This design was run with modified .lib files in place of the original ASAP7 PDK's. Gate delays, capacitances and power were changed (see the excerpt below), so these are not the results of the original ASAP7. The PDK's .lef, .gds and wire RC files are unchanged.

File: config.mk
export PLATFORM = asap7
export DESIGN_NAME = mem_master
export DESIGN_NICKNAME = d
export VERILOG_FILES = /design/src/rtl/mem_master.sv
export SDC_FILE = /design/constraint.sdc
export NUM_CORES = 1
export LEC_CHECK = 0
export ABC_AREA = 1
export BUFFER_PORTS_ARGS = -buffer_cell BUFx2_ASAP7_75t_R
export CORE_MARGIN = 3
export CORE_UTILIZATION = 30
export CORNER = TC
export DETAILED_ROUTE_END_ITERATION = 8
export GPL_ROUTABILITY_DRIVEN = 0
export SKIP_CTS_REPAIR_TIMING = 1
export SLEW_MARGIN = 0
export SYNTH_ARGS = -nofsm -noshare
export SYNTH_HDL_FRONTEND = slang
export SYNTH_SLANG_ARGS = --single-unit
export TC_NLDM_LIB_FILES = /design/modified/asap7sc7p5t_AO_RVT_TT_nldm_211120.lib /design/modified/asap7sc7p5t_INVBUF_RVT_TT_nldm_220122.lib /design/modified/asap7sc7p5t_OA_RVT_TT_nldm_211120.lib /design/modified/asap7sc7p5t_SIMPLE_RVT_TT_nldm_211120.lib /design/modified/asap7sc7p5t_SEQ_RVT_TT_nldm_220123.lib
File: constraint.sdc
# times in ps, capacitances in fF
create_clock -name clk -period 550 [get_ports clk]
set_input_delay 82.5 -clock clk [delete_from_list [all_inputs] [get_ports clk]]
set_output_delay 82.5 -clock clk [all_outputs]
set_load 2 [all_outputs]
File: src/rtl/mem_master.sv
// Single-outstanding memory request master: issues a command to the memory
// stage, retries on error, times out on a missing ack, and returns a response.
module mem_master #(
  parameter int unsigned TIMEOUT   = 15,
  parameter int unsigned MAX_RETRY = 2
) (
  input  logic        clk,
  input  logic        aresetn,
  input  logic        cmd_valid,
  output logic        cmd_ready,
  input  logic        cmd_read,
  input  logic [7:0]  cmd_addr,
  output logic        mem_req,
  output logic        mem_read,
  output logic        mem_write,
  output logic [7:0]  mem_addr,
  input  logic        mem_ack,
  input  logic        mem_err,
  input  logic [31:0] mem_data,
  output logic        rsp_valid,
  input  logic        rsp_ready,
  output logic [31:0] rsp_data,
  output logic [1:0]  rsp_status,
  output logic [2:0]  rsp_retries
);

  typedef enum logic [1:0] {IDLE, REQ, GAP, RESP} state_t;

  localparam logic [1:0] ST_OK      = 2'b00;
  localparam logic [1:0] ST_ERR     = 2'b01;
  localparam logic [1:0] ST_TIMEOUT = 2'b10;

  state_t      state;
  logic        lat_read;
  logic [7:0]  tcnt;
  logic [2:0]  rcnt;
  logic [8:0]  tnext;

  assign cmd_ready = (state == IDLE);

  // One bit wider so the TIMEOUT=255 compare cannot wrap.
  always_comb begin
    tnext = {1'b0, tcnt} + 9'd1;
  end

  always_ff @(posedge clk or negedge aresetn) begin
    if (!aresetn) begin
      state       <= IDLE;
      lat_read    <= 1'b0;
      tcnt        <= '0;
      rcnt        <= '0;
      mem_req     <= 1'b0;
      mem_read    <= 1'b0;
      mem_write   <= 1'b0;
      mem_addr    <= '0;
      rsp_valid   <= 1'b0;
      rsp_data    <= '0;
      rsp_status  <= ST_OK;
      rsp_retries <= '0;
    end else begin
      case (state)
        IDLE: begin
          if (cmd_valid) begin
            lat_read  <= cmd_read;
            mem_addr  <= cmd_addr;
            tcnt      <= '0;
            rcnt      <= '0;
            mem_req   <= 1'b1;
            mem_read  <= cmd_read;
            mem_write <= ~cmd_read;
            state     <= REQ;
          end
        end
        REQ: begin
          if (mem_ack) begin
            mem_req   <= 1'b0;
            mem_read  <= 1'b0;
            mem_write <= 1'b0;
            if (!mem_err) begin
              rsp_data    <= lat_read ? mem_data : '0;
              rsp_status  <= ST_OK;
              rsp_retries <= rcnt;
              rsp_valid   <= 1'b1;
              state       <= RESP;
            end else if (rcnt < 3'(MAX_RETRY) && rcnt != '1) begin
              rcnt  <= rcnt + 3'd1;
              state <= GAP;
            end else begin
              rsp_data    <= '0;
              rsp_status  <= ST_ERR;
              rsp_retries <= rcnt;
              rsp_valid   <= 1'b1;
              state       <= RESP;
            end
          end else begin
            if (tcnt != '1) tcnt <= tcnt + 8'd1;
            if (tnext >= 9'(TIMEOUT)) begin
              mem_req     <= 1'b0;
              mem_read    <= 1'b0;
              mem_write   <= 1'b0;
              rsp_data    <= '0;
              rsp_status  <= ST_TIMEOUT;
              rsp_retries <= rcnt;
              rsp_valid   <= 1'b1;
              state       <= RESP;
            end
          end
        end
        GAP: begin
          tcnt      <= '0;
          mem_req   <= 1'b1;
          mem_read  <= lat_read;
          mem_write <= ~lat_read;
          state     <= REQ;
        end
        RESP: begin
          if (rsp_ready) begin
            rsp_valid <= 1'b0;
            state     <= IDLE;
          end
        end
        default: state <= IDLE;
      endcase
    end
  end

endmodule

File: asap7_excerpts/config.mk
# Some lines of asap7/config.mk
# The design's config.mk overrides what is set with ?=.
export DONT_USE_CELLS          = *x1p*_ASAP7* *xp*_ASAP7*
export DONT_USE_CELLS          += SDF* ICG*
export IO_PLACER_H             ?= M4
export IO_PLACER_V             ?= M5
export PLACE_DENSITY ?= 0.60
export MIN_ROUTING_LAYER       ?= M2
export MIN_CLK_ROUTING_LAYER   ?= M4
export MAX_ROUTING_LAYER       ?= M7
File: asap7_excerpts/tech.lef
# Some lines of asap7/lef/asap7_tech_1x_201209.lef
LAYER M2
  TYPE ROUTING ;
  DIRECTION HORIZONTAL ;
  WIDTH 0.018 ;
  PITCH 0.045 0.036 ;
END M2
LAYER M3
  TYPE ROUTING ;
  DIRECTION VERTICAL ;
  PITCH 0.036 ;
  WIDTH 0.018 ;
END M3
LAYER M4
  TYPE ROUTING ;
  DIRECTION HORIZONTAL ;
  PITCH 0.048 ;
  WIDTH 0.024 ;
END M4
LAYER M5
  TYPE ROUTING ;
  DIRECTION VERTICAL ;
  PITCH 0.048 ;
  WIDTH 0.024 ;
END M5
LAYER M6
  TYPE ROUTING ;
  DIRECTION HORIZONTAL ;
  PITCH 0.064 ;
  WIDTH 0.032 ;
END M6
LAYER M7
  TYPE ROUTING ;
  DIRECTION VERTICAL ;
  PITCH 0.064 ;
  WIDTH 0.032 ;
  TYPE ROUTING ;
  DIRECTION VERTICAL ;
END M7
# Some lines of asap7/lef/asap7sc7p5t_28_R_1x_220121a.lef
SITE asap7sc7p5t
  CLASS CORE ;
  SIZE 0.054 BY 0.270 ;
END asap7sc7p5t
File: asap7_excerpts/setRC.tcl
# Some lines of asap7/setRC.tcl
# Resistance in kohm and capacitance in fF, per um of wire. Final timing uses extracted values instead.
set_layer_rc -layer M2 -resistance 4.62311E-02 -capacitance 1.84542E-01
set_layer_rc -layer M3 -resistance 3.63251E-02 -capacitance 1.53955E-01
set_layer_rc -layer M4 -resistance 2.03083E-02 -capacitance 1.89434E-01
set_layer_rc -layer M5 -resistance 1.93005E-02 -capacitance 1.71593E-01
set_layer_rc -layer M6 -resistance 1.18619E-02 -capacitance 1.76146E-01
set_layer_rc -layer M7 -resistance 1.25311E-02 -capacitance 1.47030E-01
set_wire_rc -signal -resistance 3.23151E-02 -capacitance 1.73323E-01
set_wire_rc -clock -resistance 5.13971E-02 -capacitance 1.44549E-01
File: asap7_excerpts/modified/cells.lib
/* modified .lib: these are not the original PDK's values */
/* Excerpt of the modified library that the flow read. It holds, for a selection of cell families,
   the type with the most total area after synthesis (run 1). It also covers part of the worst setup
   path after layout (run 1). Delay tables are given for some arcs of that path, cut to the rows and
   columns near its slews and loads. The other tables are samples, cut to their first index points.
   Units and nominal conditions, the same in each file, are given once. Other cells, attributes and
   tables are omitted. */
/* /design/modified/asap7sc7p5t_AO_RVT_TT_nldm_211120.lib (modified) */
library (asap7sc7p5t_AO_RVT_TT_nldm_211120) {
  delay_model : table_lookup;
  capacitive_load_unit (1,ff);
  leakage_power_unit : "1pW";
  time_unit : "1ps";
  voltage_unit : "1V";
  nom_voltage : 0.7;
  lu_table_template (delay_template_7x7_x1) {
    variable_1 : input_net_transition;
    variable_2 : total_output_net_capacitance;
  }
  cell (AO21x1_ASAP7_75t_R) {
    area : 0.08748;
    leakage_power () {
      value : 246.306;
    }
    pin (Y) {
      direction : output;
      function : "(A1 * A2) + (B)";
      max_capacitance : 46.08;
      timing () {
        related_pin : "A2";
        timing_sense : positive_unate;
        timing_type : combinational;
        cell_rise (delay_template_7x7_x1) {
          index_1 ("20, 40, 80, 160");
          index_2 ("0.72, 1.44, 2.88");
          values ( \
            "20.5864, 23.7705, 29.6221", \
            "24.4771, 27.7452, 33.7465", \
            "29.8641, 33.1795, 39.1288", \
            "36.9198, 40.3478, 46.3418" \
          );
        }
      }
    }
    pin (A1) {
      direction : input;
      capacitance : 0.67279;
    }
    pin (A2) {
      direction : input;
      capacitance : 0.689724;
    }
    pin (B) {
      direction : input;
      capacitance : 0.690592;
    }
  }
}
/* /design/modified/asap7sc7p5t_INVBUF_RVT_TT_nldm_220122.lib (modified) */
library (asap7sc7p5t_INVBUF_RVT_TT_nldm_211120) {
  lu_table_template (delay_template_7x7_x1) {
    variable_1 : input_net_transition;
    variable_2 : total_output_net_capacitance;
  }
  cell (BUFx2_ASAP7_75t_R) {
    area : 0.0729;
    leakage_power () {
      value : 186.904;
    }
    pin (Y) {
      direction : output;
      function : "A";
      max_capacitance : 92.16;
    }
    pin (A) {
      direction : input;
      capacitance : 0.641135;
    }
  }
  cell (BUFx3_ASAP7_75t_R) {
    area : 0.08748;
    pin (Y) {
      direction : output;
      function : "A";
      max_capacitance : 92.16;
      timing () {
        related_pin : "A";
        timing_sense : positive_unate;
        timing_type : combinational;
        cell_rise (delay_template_7x7_x1) {
          index_1 ("80, 160, 320");
          index_2 ("11.52, 23.04, 46.08");
          values ( \
            "33.2239, 43.9894, 65.3158", \
            "40.1007, 50.8292, 72.2309", \
            "49.1706, 59.8259, 81.102" \
          );
        }
      }
    }
    pin (A) {
      direction : input;
      capacitance : 0.755508;
    }
  }
  cell (INVx1_ASAP7_75t_R) {
    area : 0.04374;
    leakage_power () {
      value : 99.7597;
    }
    pin (Y) {
      direction : output;
      function : "!A";
      max_capacitance : 46.08;
    }
    pin (A) {
      direction : input;
      capacitance : 0.60133;
    }
  }
  cell (INVx3_ASAP7_75t_R) {
    area : 0.0729;
    pin (Y) {
      direction : output;
      function : "!A";
      max_capacitance : 92.16;
      timing () {
        related_pin : "A";
        timing_sense : negative_unate;
        timing_type : combinational;
        cell_rise (delay_template_7x7_x1) {
          index_1 ("40, 80");
          index_2 ("2.88, 5.76");
          values ( \
            "14.8618, 20.1878", \
            "20.0942, 27.4136" \
          );
        }
      }
    }
    pin (A) {
      direction : input;
      capacitance : 1.71385;
    }
  }
}
/* /design/modified/asap7sc7p5t_OA_RVT_TT_nldm_211120.lib (modified) */
library (asap7sc7p5t_OA_RVT_TT_nldm_211120) {
  lu_table_template (delay_template_7x7_x1) {
    variable_1 : input_net_transition;
    variable_2 : total_output_net_capacitance;
  }
  cell (OAI21x1_ASAP7_75t_R) {
    area : 0.11664;
    leakage_power () {
      value : 243.748;
    }
    pin (Y) {
      direction : output;
      function : "(!A1 * !A2) + (!B)";
      max_capacitance : 46.08;
      timing () {
        related_pin : "A1";
        timing_sense : negative_unate;
        timing_type : combinational;
        cell_rise (delay_template_7x7_x1) {
          index_1 ("5, 10, 20");
          index_2 ("0.72, 1.44, 2.88");
          values ( \
            "11.1581, 14.2359, 20.3442", \
            "12.7965, 15.9052, 22.052", \
            "16.1948, 19.4648, 25.633" \
          );
        }
      }
    }
    pin (A1) {
      direction : input;
      capacitance : 0.967788;
    }
    pin (A2) {
      direction : input;
      capacitance : 0.828672;
    }
    pin (B) {
      direction : input;
      capacitance : 1.0881;
    }
  }
}
/* /design/modified/asap7sc7p5t_SIMPLE_RVT_TT_nldm_211120.lib (modified) */
library (asap7sc7p5t_SIMPLE_RVT_TT_nldm_211120) {
  lu_table_template (delay_template_7x7_x1) {
    variable_1 : input_net_transition;
    variable_2 : total_output_net_capacitance;
  }
  power_lut_template (power_template_7x7_x1) {
    variable_1 : input_transition_time;
    variable_2 : total_output_net_capacitance;
  }
  cell (AND2x2_ASAP7_75t_R) {
    area : 0.08748;
    leakage_power () {
      value : 340.014;
    }
    pin (Y) {
      direction : output;
      function : "(A * B)";
      max_capacitance : 92.16;
      timing () {
        related_pin : "A";
        timing_sense : positive_unate;
        timing_type : combinational;
        cell_rise (delay_template_7x7_x1) {
          index_1 ("5, 10");
          index_2 ("1.44, 2.88, 5.76");
          values ( \
            "20.4065, 24.1694, 30.7071", \
            "21.6785, 25.4301, 31.993" \
          );
        }
      }
    }
    pin (A) {
      direction : input;
      capacitance : 0.410827;
    }
    pin (B) {
      direction : input;
      capacitance : 0.447374;
    }
  }
  cell (NAND2x1_ASAP7_75t_R) {
    area : 0.08748;
    leakage_power () {
      value : 109.483;
    }
    pin (Y) {
      direction : output;
      function : "(!A) + (!B)";
      max_capacitance : 46.08;
      internal_power () {
        related_pin : "B";
        rise_power (power_template_7x7_x1) {
          index_1 ("5, 10, 20");
          index_2 ("0.72, 1.44");
          values ( \
            "0.207468, 0.215721", \
            "0.199306, 0.205772", \
            "0.191231, 0.196151" \
          );
        }
      }
    }
    pin (A) {
      direction : input;
      capacitance : 1.03969;
    }
    pin (B) {
      direction : input;
      capacitance : 1.03985;
    }
  }
  cell (NAND2x2_ASAP7_75t_R) {
    area : 0.1458;
    pin (Y) {
      direction : output;
      function : "(!A) + (!B)";
      max_capacitance : 92.16;
      timing () {
        related_pin : "A";
        timing_sense : negative_unate;
        timing_type : combinational;
        cell_rise (delay_template_7x7_x1) {
          index_1 ("10, 20, 40, 80");
          index_2 ("11.52, 23.04, 46.08");
          values ( \
            "25.2515, 43.1163, 78.7004", \
            "28.117, 46.0143, 81.535", \
            "34.1007, 51.7632, 87.5199", \
            "45.4875, 63.7471, 99.0538" \
          );
        }
      }
    }
    pin (A) {
      direction : input;
      capacitance : 2.01815;
    }
    pin (B) {
      direction : input;
      capacitance : 2.1415;
    }
  }
  cell (NOR2x1_ASAP7_75t_R) {
    area : 0.08748;
    leakage_power () {
      value : 147.713;
    }
    pin (Y) {
      direction : output;
      function : "(!A * !B)";
      max_capacitance : 46.08;
      internal_power () {
        related_pin : "B";
        rise_power (power_template_7x7_x1) {
          index_1 ("5, 10");
          index_2 ("0.72, 1.44, 2.88");
          values ( \
            "0.285101, 0.290689, 0.294704", \
            "0.276062, 0.28466, 0.287045" \
          );
        }
      }
    }
    pin (A) {
      direction : input;
      capacitance : 0.791074;
    }
    pin (B) {
      direction : input;
      capacitance : 0.803572;
    }
  }
  cell (NOR2x2_ASAP7_75t_R) {
    area : 0.1458;
    pin (Y) {
      direction : output;
      function : "(!A * !B)";
      max_capacitance : 92.16;
      timing () {
        related_pin : "B";
        timing_sense : negative_unate;
        timing_type : combinational;
        cell_fall (delay_template_7x7_x1) {
          index_1 ("10, 20, 40");
          index_2 ("5.76, 11.52, 23.04");
          values ( \
            "15.3454, 24.1626, 41.6422", \
            "18.6154, 27.3774, 44.831", \
            "24.4988, 34.045, 51.4207" \
          );
        }
      }
    }
    pin (A) {
      direction : input;
      capacitance : 1.52532;
    }
    pin (B) {
      direction : input;
      capacitance : 1.62016;
    }
  }
  cell (OR3x1_ASAP7_75t_R) {
    area : 0.08748;
    leakage_power () {
      value : 164.973;
    }
    pin (Y) {
      direction : output;
      function : "(A) + (B) + (C)";
      max_capacitance : 46.08;
      timing () {
        related_pin : "A";
        timing_sense : positive_unate;
        timing_type : combinational;
        cell_rise (delay_template_7x7_x1) {
          index_1 ("5, 10, 20");
          index_2 ("0.72, 1.44, 2.88");
          values ( \
            "15.6995, 19.3107, 26.1732", \
            "17.6769, 21.2812, 28.1546", \
            "21.0694, 24.6824, 31.5633" \
          );
        }
      }
    }
    pin (A) {
      direction : input;
      capacitance : 0.697981;
    }
    pin (B) {
      direction : input;
      capacitance : 0.652613;
    }
    pin (C) {
      direction : input;
      capacitance : 0.652951;
    }
  }
  cell (TIEHIx1_ASAP7_75t_R) {
    area : 0.04374;
    leakage_power () {
      value : 2.01672;
    }
    pin (H) {
      direction : output;
      function : "1";
    }
  }
  cell (XOR2x2_ASAP7_75t_R) {
    area : 0.16038;
    leakage_power () {
      value : 576.701;
    }
    pin (Y) {
      direction : output;
      function : "(A * !B) + (!A * B)";
      max_capacitance : 92.16;
      timing () {
        related_pin : "A";
        timing_sense : positive_unate;
        timing_type : combinational;
        when : "!B";
        cell_rise (delay_template_7x7_x1) {
          index_1 ("5, 10");
          index_2 ("1.44, 2.88, 5.76");
          values ( \
            "23.7412, 27.7677, 34.6683", \
            "24.9845, 29.0082, 35.9087" \
          );
        }
      }
    }
    pin (A) {
      direction : input;
      capacitance : 0.985296;
    }
    pin (B) {
      direction : input;
      capacitance : 1.04007;
    }
  }
}
/* /design/modified/asap7sc7p5t_SEQ_RVT_TT_nldm_220123.lib (modified) */
library (asap7sc7p5t_SEQ_RVT_TT_nldm_220123) {
  lu_table_template (delay_template_7x7) {
    variable_1 : input_net_transition;
    variable_2 : total_output_net_capacitance;
  }
  power_lut_template (passive_power_template_7x1) {
    variable_1 : input_transition_time;
  }
  cell (DFFASRHQNx1_ASAP7_75t_R) {
    area : 0.37908;
    leakage_power () {
      value : 562.682;
    }
    pin (QN) {
      direction : output;
      function : "IQN";
      max_capacitance : 46.08;
      timing () {
        related_pin : "CLK";
        timing_sense : non_unate;
        timing_type : rising_edge;
        cell_fall (delay_template_7x7) {
          index_1 ("10, 20, 40");
          index_2 ("2.88, 5.76");
          values ( \
            "78.5978, 93.9069", \
            "82.4291, 97.741", \
            "88.8902, 104.207" \
          );
        }
      }
    }
    pin (CLK) {
      direction : input;
      capacitance : 0.555479;
      internal_power () {
        when : "(!D * !RESETN * !SETN * !QN)";
        rise_power (passive_power_template_7x1) {
          index_1 ("5, 10, 20");
          values ( \
            "0.248323, 0.24562, 0.241082" \
          );
        }
      }
    }
    pin (D) {
      direction : input;
      capacitance : 0.674015;
    }
    pin (RESETN) {
      direction : input;
      capacitance : 0.887748;
    }
    pin (SETN) {
      direction : input;
      capacitance : 1.29534;
    }
    ff (IQN,IQNN) {
      clear : "!SETN";
      clocked_on : "CLK";
      next_state : "!D";
      preset : "!RESETN";
    }
  }
}
The following results are with the modified .lib, not the original.
; Use of the excerpt's cells after synthesis (run 1)
[synth_cell_usage]
columns = cell_type, n, total_area_um2
row1 = DFFASRHQNx1, 63, 23.882
row2 = NOR2x1, 62, 5.424
row3 = NAND2x1, 45, 3.937
row4 = AO21x1, 44, 3.849
row5 = INVx1, 68, 2.974
row6 = OAI21x1, 7, 0.816
row7 = NOR2x2, 5, 0.729
row8 = BUFx2, 6, 0.437
row9 = NAND2x2, 3, 0.437
row10 = XOR2x2, 2, 0.321
row11 = BUFx3, 3, 0.262
row12 = AND2x2, 2, 0.175
row13 = OR3x1, 2, 0.175
row14 = INVx3, 1, 0.073
row15 = TIEHIx1, 1, 0.044
row16 = types not in the excerpt (12), 36, 4.389
row17 = all cells, 350, 47.924

; Worst setup path after layout (run 1), arc by arc
; Loads are pin plus wire capacitance. Wire resistance can move a delay away from a plain table lookup.
[layout_launch]
path_type = register to register
launch_clk_at_ps = 46.7
[layout_path_arcs]
columns = cell_type, arc, edge_in_out, wire_delay_in_ps, input_slew_ps, fanout, output_load_fF, cell_delay_ps, t_out_ps
row1 = DFFASRHQNx1, CLK -> QN, rise -> fall, 0.0, 17.6, 5, 5.28, 94.1, 140.7
row2 = INVx3, A -> Y, fall -> rise, 0.3, 63.2, 3, 4.02, 20.3, 161.4
row3 = NOR2x2, B -> Y, rise -> fall, 0.2, 24.3, 6, 5.81, 19.7, 181.3
row4 = INVx1, A -> Y, fall -> rise, 0.3, 36.6, 5, 4.73, 29.9, 211.6
row5 = NOR2x1, A -> Y, rise -> fall, 0.2, 42.7, 1, 1.99, 23.1, 234.9
row6 = NAND2x2, A -> Y, fall -> rise, 0.1, 24.1, 46, 39.17, 61.9, 296.8
row7 = BUFx3, A -> Y, rise -> rise, 13.2, 160.2, 30, 25.89, 51.1, 361.2
row8 = AO21x1, A2 -> Y, rise -> rise, 6.3, 63.8, 1, 0.72, 27.7, 395.2
[layout_path_end]
arrival_ps = 395.2
required_ps = 574.8
setup_slack_ps = 179.5

The following results are with the modified .lib, not the original.
==> summary.md, run 1 <==
| Metric | Value |
|---|---|
| Outcome | complete, no violations |
| Worst Hold Endpoint | mem_addr[1] |
| WL/cell | 1.88 um |
| Tot Pwr | roughly 560 uW |
| P per Cell Area | 9250 nW/um2 |
| FF-to-FF End | rsp_data[3] |
| Final setup fails | 0 |
| Final Max Tran Viols | 0 |
| WHS Path Cells | 2 |
| GRT Resource Usage Total | 0.0404 |
| WS Path Type | flip-flop to flip-flop |
| Mapped Area | 47.9 um2 |
| Drt total wl | 1140 um |
| Number of nets with antenna violations after routing | 0 |
| CTS Root Cell | BUFx4 |
| Num ports | just under 100 |
| Clock tree buffer depth | 2 |
| Row count | 45 |
| TNS Setup | 0 ps |
| Core Area | 153 um2 |
| IO buf count | 96 |
| Reg2reg path depth | 7 |
| Initial Util | 0.313 |
| Clock Latency Late Sink | around 47 ps |
| Die X | 18.6 um |
| RSZ-0062 raised after global routing | no |
| Post-Layout Cell Count | 604 |
| Min Tclk post-route | 370 ps |
| Static Leak | approximately 70 nW |
| FF+latch count, synth | between 60 and 70 |
| Clock skew | approximately 5.4 ps |
| CP max stage delay | between 90 and 100 ps |
| Library cells used by synthesis | 27 |
| Critical Path Sink Type | flip-flop |
| Nets | approximately 560 |
| Worst IR Drop VDD | 1.91 mV |
| Dpl ws | 184 ps |
| Yosys warning count | 1 |
| # fillers | 794 |
| HP Class | input pin to flip-flop |
| Fmax | ~2700 MHz |
| Clock-pin slew on the worst setup and hold paths | 18 ps |
| Clk sinks | 63 |
| Post-route clock period utilization | 0.674 |
| Largest net degree at the start of global routing | 64 |
| Die Span Y | 18.6 um |
| R2R Path Start | state[1] |
| Full die area | 347 um2 |
| Hold path startpoint | cmd_addr[1] |
| Core Util, Final | 0.397 |
| Area growth syn-to-layout | 26.6% |
| Vias per inst | 5.50 |
| Antenna cells | 0 |
| Placed Cells | 588 |
| H-Tree Level Count | 3 |
| Post-DP HPWL | between 800 and 900 um |
| FFs w/ async S/R, synth | 1.00 |
| GRT overflow | 0 |
| CP max stage cell | DFFASRHQNx1 |
| Drt drc | 0 |
| Slew margin rel. | 0.267 |
| Fraction of layout cells with a size suffix above 1 | 0.280 |
| Top FF cell, synth | DFFASRHQNx1 |
| Worst Tran Pin Value | 234 ps |
| Critical path arrival | 395 ps |
| CP Launch Type | flip-flop |
| DRC violation total after the first TritonRoute iteration | 85 |
| Via count | approximately 3,300 |
| First-pass GRT wire length | 1730 um |
| CTS Buf Count | 9 |
| Syn avg cell area | ~0.14 um2 |
| Reg-to-reg slack, setup | 180 ps |
| First-pass iteration count of the detailed router | 4 |
| Crit-path cells | INVx3, NOR2x2, INVx1, NOR2x1, NAND2x2, BUFx3, AO21x1 |
| MaxCap Viol Count | 0 |
| Cells after Synth | 350 |
| Final Hold Fails | 0 |
| Seq/Total Area, Yosys | 0.498 |
| TritonCTS clock tree | done |
| Crit path max fanout | 46 |
| Required @ worst endpoint | 575 ps |
| Vias in the first global route | 3,117 |
| Setup WS post-layout | 180 ps |
[synthesized netlist by cell type (all sizes together) (2+ instances only)]
cell type | instances | area (um2)
AND2 | 3 | 0.321
AO21 | 56 | 5.07
AO22 | 3 | 0.394
AOI21 | 5 | 0.583
BUF | 12 | 1.14
DFFASRHQN | 63 | 23.9
INV | 71 | 3.16
NAND2 | 48 | 4.37
NAND3 | 3 | 0.612
NOR2 | 67 | 6.15
NOR3 | 3 | 0.481
OA21 | 2 | 0.204
OAI21 | 7 | 0.816
OR3 | 2 | 0.175
XOR2 | 2 | 0.321
[worst max-delay path: cells and delay by family (launching register included)]
family                 cells  cell delay (ps)
buffers and inverters      3              101
AOI/OAI and AO/OA          1               28
and+or+nand+nor            3              105
DFF                        1               94
[flip-flops by register name, indices dropped and copies added (netlist names)]
signal,flops
lat_read,1
rsp_data,32
rcnt,3
mem_read,1
rsp_valid,1
state,2
mem_req,1
mem_write,1
tcnt,8
rsp_retries,3
rsp_status,2
mem_addr,8
[cell families after synthesis]
kind of cell	after synthesis	share of synthesized area
xor+xnor	2	0.00669
compound gates	73	0.148
simple gates	128	0.257
other cells	1	0.000913
buf+inv	83	0.0897
flops	63	0.498
[cells in the final DEF, fill, tap and decap left out]
| cell | Yosys | routed |
|---|---|---|
| NOR2x1 | 62 | 62 |
| AND4x1 | 1 | 1 |
| BUFx3 | 3 | 2 |
| OA21x2 | 2 | 2 |
| BUFx4 | 0 | 9 |
| DFFASRHQNx1 | 63 | 63 |
| AND3x1 | 1 | 1 |
| AND2x4 | 1 | 1 |
| XOR2x2 | 2 | 2 |
| AND2x2 | 2 | 2 |
| INVx2 | 2 | 6 |
| NAND3x1 | 2 | 2 |
| INVx3 | 1 | 1 |
| NAND2x2 | 3 | 3 |
| TIEHIx1 | 1 | 63 |
| NOR3x1 | 3 | 3 |
| NOR2x2 | 5 | 5 |
| NAND2x1 | 45 | 45 |
| BUFx2 | 6 | 96 |
| AO21x1 | 44 | 44 |
| INVx1 | 68 | 69 |
| INVx4 | 0 | 2 |
| OAI21x1 | 7 | 7 |
| NAND3x2 | 1 | 1 |
| OR3x1 | 2 | 2 |
| AO21x2 | 12 | 12 |
| AO22x1 | 3 | 3 |
| AOI21x1 | 5 | 5 |
[layout make-up]
cell class | instances | area [um2] | area share
Tap cell | 90 | 2.62 | 0.0433
Timing Repair Buffer | 98 | 7.17 | 0.118
Clock inverter | 7 | 0.452 | 0.00745
Multi-Input combinational cell | 203 | 19.7 | 0.325
Clock buffer | 9 | 0.919 | 0.0151
Inverter | 71 | 3.16 | 0.0522
Tie cell | 63 | 2.76 | 0.0454
Sequential cell | 63 | 23.9 | 0.394
[worst max-delay path by stage]
stage | start | end | depth (start not counted)
6_report | state[1] | rsp_data[3] | 7
5_1_grt | state[1] | rsp_data[3] | 8
4_1_cts | state[1] | rsp_data[1] | 7
3_5_place_dp | state[1] | rsp_data[2] | 7
3_3_place_gp | state[1] | rsp_data[0] | 7
2_1_floorplan | state[1] | rsp_data[10] | 8
[report_power, final]
| part | internal (mW) | leakage [nW] | total, mW | switching [mW] |
|---|---|---|---|---|
| sequential | 0.153 | 18.8 | 0.178 | 0.0243 |
| clock | 0.0532 | 2.32 | 0.110 | 0.0564 |
| combinational | 0.124 | 48.7 | 0.274 | 0.150 |
| total | 0.330 | 69.8 | 0.561 | 0.231 |
[metal layers]
| metal | share of wire | GRT usage | wire (um) |
|---|---|---|---|
| M2 | 0.42 | 0.0903 | 476 |
| M6 | 0 | 0 | 0 |
| M4 | 0.13 | 0.0277 | 148 |
| M3 | 0.38 | 0.0620 | 427 |
| M7 | 0 | 0 | 0 |
| M5 | 0.073 | 0.0219 | 83 |
[per-stage QoR]
stage,hold WS (ps),area [um2]
3_3_place_gp,65.1,59.3
5_1_grt,45.3,60.7
6_report,48.6,60.7
3_5_place_dp,65.6,59.3
2_1_floorplan,58.4,50.6
4_1_cts,49.3,60.7
No activity file was read; power rests on OpenSTA's default activity.
==> run 2: changes to the inputs <==
- clock period: 550 -> 310 ps (I/O delays scaled with it)
The following results are with the modified .lib, not the original.
==> summary.md, run 2 (synthesis results as in run 1) <==
| Metric | Value |
|---|---|
| Outcome | complete, no violations |
| Antenna cells | 0 |
| Storage cell area | 23.9 um2 |
| Clock tree buffer depth | 2 |
| Setup WS post-layout | 6.10 ps |
| TritonCTS clock tree | done |
| Finished Cell Area | ~61 um2 |
| Minimum hold slack | between 10 and 15 ps |
| Worst Tran Pin Value | 170 ps |
| Vias in the first global route | 3,236 |
| Reg-to-reg slack, setup | 6 ps |
| Crit path max fanout | 54 |
| Die X | roughly 19 um |
| Final Max Tran Viols | 0 |
| Critical Path Sink Type | flip-flop |
| Crit path buf inv count | 3 |
| Area growth syn-to-layout | 27.8% |
| R2R Path Start | state[1] |
| Largest net degree at the start of global routing | 64 |
| Clock Latency Late Sink | about 45 ps |
| CTS Root Cell | BUFx4 |
| GRT Resource Usage Total | 0.0400 |
| Die Span Y | about 19 um |
| Top Registers | rsp_data: 32 flops, mem_addr: 8 flops, tcnt: 8 flops |
| Critical path arrival | 328 ps |
| Nets | roughly 560 |
| WL/cell | between 1.5 and 2 um |
| M3 wire len | 424 um |
| Initial Util | 0.313 |
| Core Area | 153 um2 |
| Most frequent cells in the layout | 96 x BUFx2, 69 x INVx1, 63 x DFFASRHQNx1, 63 x TIEHIx1, 62 x NOR2x1 |
| Clock-pin slew on the worst setup and hold paths | 16 ps |
| Clock skew | 3.09 ps |
| Drt drc | 0 |
| Crit-path cells | INVx3, NOR2x2, INVx1, NOR2x1, NAND2x2, BUFx6f, AO21x2 |
| CP max stage delay | 93 ps |
| Row count | 45 |
| DRC violation total after the first TritonRoute iteration | 71 |
| Launch point of the worst path | state[1] |
| Via count | 3,372 |
| TNS Setup | 0 ps |
| RSZ-0062 raised after global routing | no |
| Final setup fails | 0 |
| CTS Buf Count | 9 |
| Hold path startpoint | cmd_addr[5] |
| MaxCap Viol Count | 0 |
| Clk sinks | 63 |
| Number of nets with antenna violations after routing | 0 |
| H-Tree Level Count | 3 |
| Crit path max-delay family | flip-flops |
| Min Tclk post-route | 304 ps |
| Fmax | 3290 MHz |
| Biggest register | rsp_data |
| Post-place instance area | between 50 and 60 um2 |
| Post-route clock period utilization | 0.980 |
| Area occupied by multi-input gates | approximately 20 um2 |
| First-pass iteration count of the detailed router | 4 |
| Final Hold Fails | 0 |
| HP Class | input pin to flip-flop |
| Worst IR Drop VDD | 3.49 mV |
| WL M2 | between 400 and 500 um |
| Post-DP HPWL | 876 um |
| P per Cell Area | roughly 17,000 nW/um2 |
| First-pass GRT wire length | ~1700 um |
| WS Path Type | flip-flop to flip-flop |
| Post-Layout Cell Count | 610 |
| M4 routed WL | ~150 um |
| Slew margin rel. | 0.469 |
| Num ports | 97 |
| CP Launch Type | flip-flop |
| Static Leak | 71.2 nW |
| Full die area | ~350 um2 |
| Drt total wl | 1140 um |
| Max reg flops | 32 |
| Vias per inst | 5.53 |
| Required @ worst endpoint | 335 ps |
| CP max stage cell | DFFASRHQNx1 |
| GRT overflow | 0 |
| Placed Cells | 592 |
| Commonest non-fill, non-tap cell in the layout | BUFx2 |
| Dpl ws | 26.3 ps |
| IO buf count | 96 |
| Fraction of layout cells with a size suffix above 1 | 0.288 |
| # fillers | 795 |
-- run 2: per-stage QoR --
stage / power (mW) / utilization
after global placement: 0.822 / 0.391
after global routing: 1.06 / 0.401
after floorplan: 0.679 / -
after CTS: 1.02 / 0.400
final: 1.01 / 0.401
after detailed placement: 0.825 / 0.391
-- run 2: final timing paths --
path	endpoint	cells after the start
min	mem_addr[5]	2
max reg2reg	rsp_data[9]	7
min in group asynchronous	rsp_data[24]	2
min reg2reg	rsp_valid	1
max	rsp_data[9]	7
max in group asynchronous	mem_addr[0]	2
-- run 2: per-layer routing --
metal,GRT usage,vias to the layer above,part of all wire
M1,-,1322,-
M2,0.0895,1811,0.42
M3,0.0599,187,0.37
M4,0.0282,52,0.13
M5,0.0230,0,0.077
M6,0,0,0
M7,0,-,0
-- run 2: final cells by class --
type                       instances  share of cell area
clock buffer                       9              0.0150
clock inverter                     7             0.00738
inverter                          71              0.0517
multi-input combinational        203               0.322
sequential                        63               0.390
tap                               90              0.0428
tie                               63              0.0450
timing repair buffer             104               0.127
-- run 2: worst register-to-register path: stages, from the launching register on --
cell and delay (ps):
DFFASRHQNx1 93, INVx3 21, NOR2x2 20, INVx1 26, NOR2x1 23, NAND2x2 15
BUFx6f 18, AO21x2 69
-- run 2: power breakdown --
group / internal [mW] / switching, mW / total [mW]
clock: 0.0949 / 0.101 / 0.195
combinational: 0.234 / 0.274 / 0.508
sequential: 0.272 / 0.0379 / 0.310
total: 0.601 / 0.413 / 1.01
==> run 3: changes to the inputs <==
- ABC_AREA: 1 -> default
- PLACE_DENSITY_LB_ADDON: default -> 0.25
The following results are with the modified .lib, not the original.
==> summary.md, run 3 <==
| Metric | Value |
|---|---|
| Clock tree buffer depth | 2 |
| TNS Setup | 0 ps |
| Fraction of layout cells with a size suffix above 1 | 0.345 |
| IO buf count | 96 |
| Top post-synthesis cells by count | 63 x DFFASRHQNx1, 62 x INVx1, 32 x AO32x1, 16 x NAND2x1, 14 x NOR2x1 |
| CP max stage delay | 72 ps |
| Outcome | complete, no violations |
| Worst IR Drop VDD | 5.15 mV |
| Drt drc | 0 |
| Via count | 3,178 |
| CTS Buf Count | 9 |
| GRT overflow | 0 |
| Post-route clock period utilization | 0.942 |
| Library cells used by synthesis | 26 |
| Count leader, synth | DFFASRHQNx1 |
| Vias per inst | ~6 |
| Die Span Y | 17.8 um |
| Top cell type's share of synthesized area | 0.575 |
| Most frequent cells in the layout | 97 x BUFx2, 63 x INVx1, 63 x DFFASRHQNx1, 63 x TIEHIx1, 32 x AO32x1 |
| Biggest register | rsp_data |
| Commonest non-fill, non-tap cell in the layout | BUFx2 |
| First-pass iteration count of the detailed router | 4 |
| Clk sinks | 63 |
| Area occupied by multi-input gates | 13.9 um2 |
| Yosys warning count | 1 |
| Crit path max-delay family | simple AND/OR/NAND/NOR gates |
| CP Launch Type | flip-flop |
| Row count | 42 |
| FF+latch count, synth | 63 |
| Reg-to-reg slack, setup | 18 ps |
| HP Class | input pin to flip-flop |
| WL/cell | 2.06 um |
| DRC violation total after the first TritonRoute iteration | 98 |
| Required @ worst endpoint | ~340 ps |
| H-Tree Level Count | 3 |
| Mapped Area | around 42 um2 |
| Num ports | slightly below 100 |
| Critical path arrival | 317 ps |
| Static Leak | 62.8 nW |
| Final Hold Fails | 0 |
| GR M4 Demand/Resource | 0.0332 |
| Critical Path Sink Type | flip-flop |
| GRT Max-Usage Layer | M2 |
| Full die area | between 300 and 400 um2 |
| Worst Tran Pin Value | 118 ps |
| Crit-path cells | OR4x2, OR3x1, OR4x1, OA211x2, INVx2 |
| P per Cell Area | roughly 20,000 nW/um2 |
| Final setup fails | 0 |
| Post-synth top area cell | DFFASRHQNx1 |
| Die X | between 15 and 20 um |
| Crit path buf inv count | 1 |
| Largest net degree at the start of global routing | between 40 and 50 |
| Clock-pin slew on the worst setup and hold paths | roughly 16 ps |
| Syn avg cell area | between 0.15 and 0.2 um2 |
| Storage cell area | 23.9 um2 |
| First-pass GRT wire length | 1680 um |
| Tot Pwr | 1.10 mW |
| Clock skew | 2.98 ps |
| Top cells by area, synth | DFFASRHQNx1 58%, AO32x1 9.0%, INVx1 6.5% |
| Area growth syn-to-layout | 33.8% |
| WS Path Type | flip-flop to flip-flop |
| TritonCTS clock tree | done |
| Antenna cells | 0 |
| GRT Resource Usage Total | 0.0424 |
| Vias in the first global route | a little under 3,000 |
| Cells after Synth | 274 |
| Min Tclk post-route | 292 ps |
| Drt total wl | 1110 um |
| Final Max Tran Viols | 0 |
| Grt M2 use | 0.0918 |
| Crit path max fanout | 3 |
| FFs w/ async S/R, synth | 1.00 |
| Seq/Total Area, Yosys | 0.575 |
| # fillers | ~700 |
| MaxCap Viol Count | 0 |
| Top Registers | rsp_data: 32 flops, mem_addr: 8 flops, tcnt: 8 flops |
| Top FF cell, synth | DFFASRHQNx1 |
| Clock Latency Late Sink | 44 ps |
| CP max stage cell | DFFASRHQNx1 |
| Initial Util | 0.312 |
| Slew margin rel. | 0.632 |
| RSZ-0062 raised after global routing | no |
| Max reg flops | 32 |
| Nets | just under 500 |
| Number of nets with antenna violations after routing | 0 |
| Fmax | between 3000 and 4000 MHz |
| CTS Root Cell | BUFx4 |
| Core Area | 133 um2 |
| Post-DP HPWL | 849 um |
| Global Route M3 Usage | 0.0657 |
-- run 3: changes by cell type after synthesis, moves of 5 or more --
cell     change
NOR2x1      -48
AO32x1      +32
AO21x1      -31
NAND2x1     -29
AO21x2      -12
AND3x1       +7
BUFx2        +7
INVx1        -6
OA21x2       +6
AND2x2       +5
NOR2x2       -5
OA211x2      +5
-- run 3: cell type report --
class / count / share of cell area
Tap cell: 84 / 0.0441
Timing Repair Buffer: 113 / 0.152
Inverter: 63 / 0.0498
Tie cell: 63 / 0.0496
Clock buffer: 9 / 0.0165
Multi-Input combinational cell: 134 / 0.250
Sequential cell: 63 / 0.430
Clock inverter: 7 / 0.00813
-- run 3: final timing paths --
kind | startpoint | to | depth (start not counted)
worst max-delay path | tcnt[0] | tcnt[6] | 5
worst min-delay path | rsp_ready | state[1] | 2
worst max register to register | tcnt[0] | tcnt[6] | 5
worst min register to register | mem_write | mem_write | 1
max in group asynchronous | aresetn | rsp_retries[2] | 3
min in group asynchronous | aresetn | rsp_data[4] | 2
-- run 3: routing by layer --
metal	part of all wire	vias up	wire, um
M1	-	1204	-
M2	0.40	1744	442
M3	0.39	179	427
M4	0.15	51	168
M5	0.061	0	67
M6	0	0	0
M7	0	-	0
-- run 3: per-stage QoR --
stage,area [um2],hold slack [ps],worst slack [ps],utilization,cells
2_1_floorplan,44.2,22.4,-7.66,-,336
3_3_place_gp,54.1,50.2,25.1,0.407,519
3_5_place_dp,54.1,50.4,21.1,0.407,519
4_1_cts,55.5,-1.15,17.1,0.418,535
5_1_grt,55.6,2.37,10.3,0.418,536
6_report,55.6,6.53,18.0,0.418,536
-- run 3: logic make-up after synthesis --
family / after synthesis / synth area share
other: 1 / 0.00105
xor gates and xnor gates: 1 / 0.00386
and+or+nand+nor: 63 / 0.144
DFF: 63 / 0.575
AOI/OAI and AO/OA: 70 / 0.187
buffers and inverters: 76 / 0.0895
-- run 3: power by group --
group / switching [mW] / internal [mW]
sequential: 0.0403 / 0.306
clock: 0.0998 / 0.0950
combinational: 0.279 / 0.282
total: 0.419 / 0.683
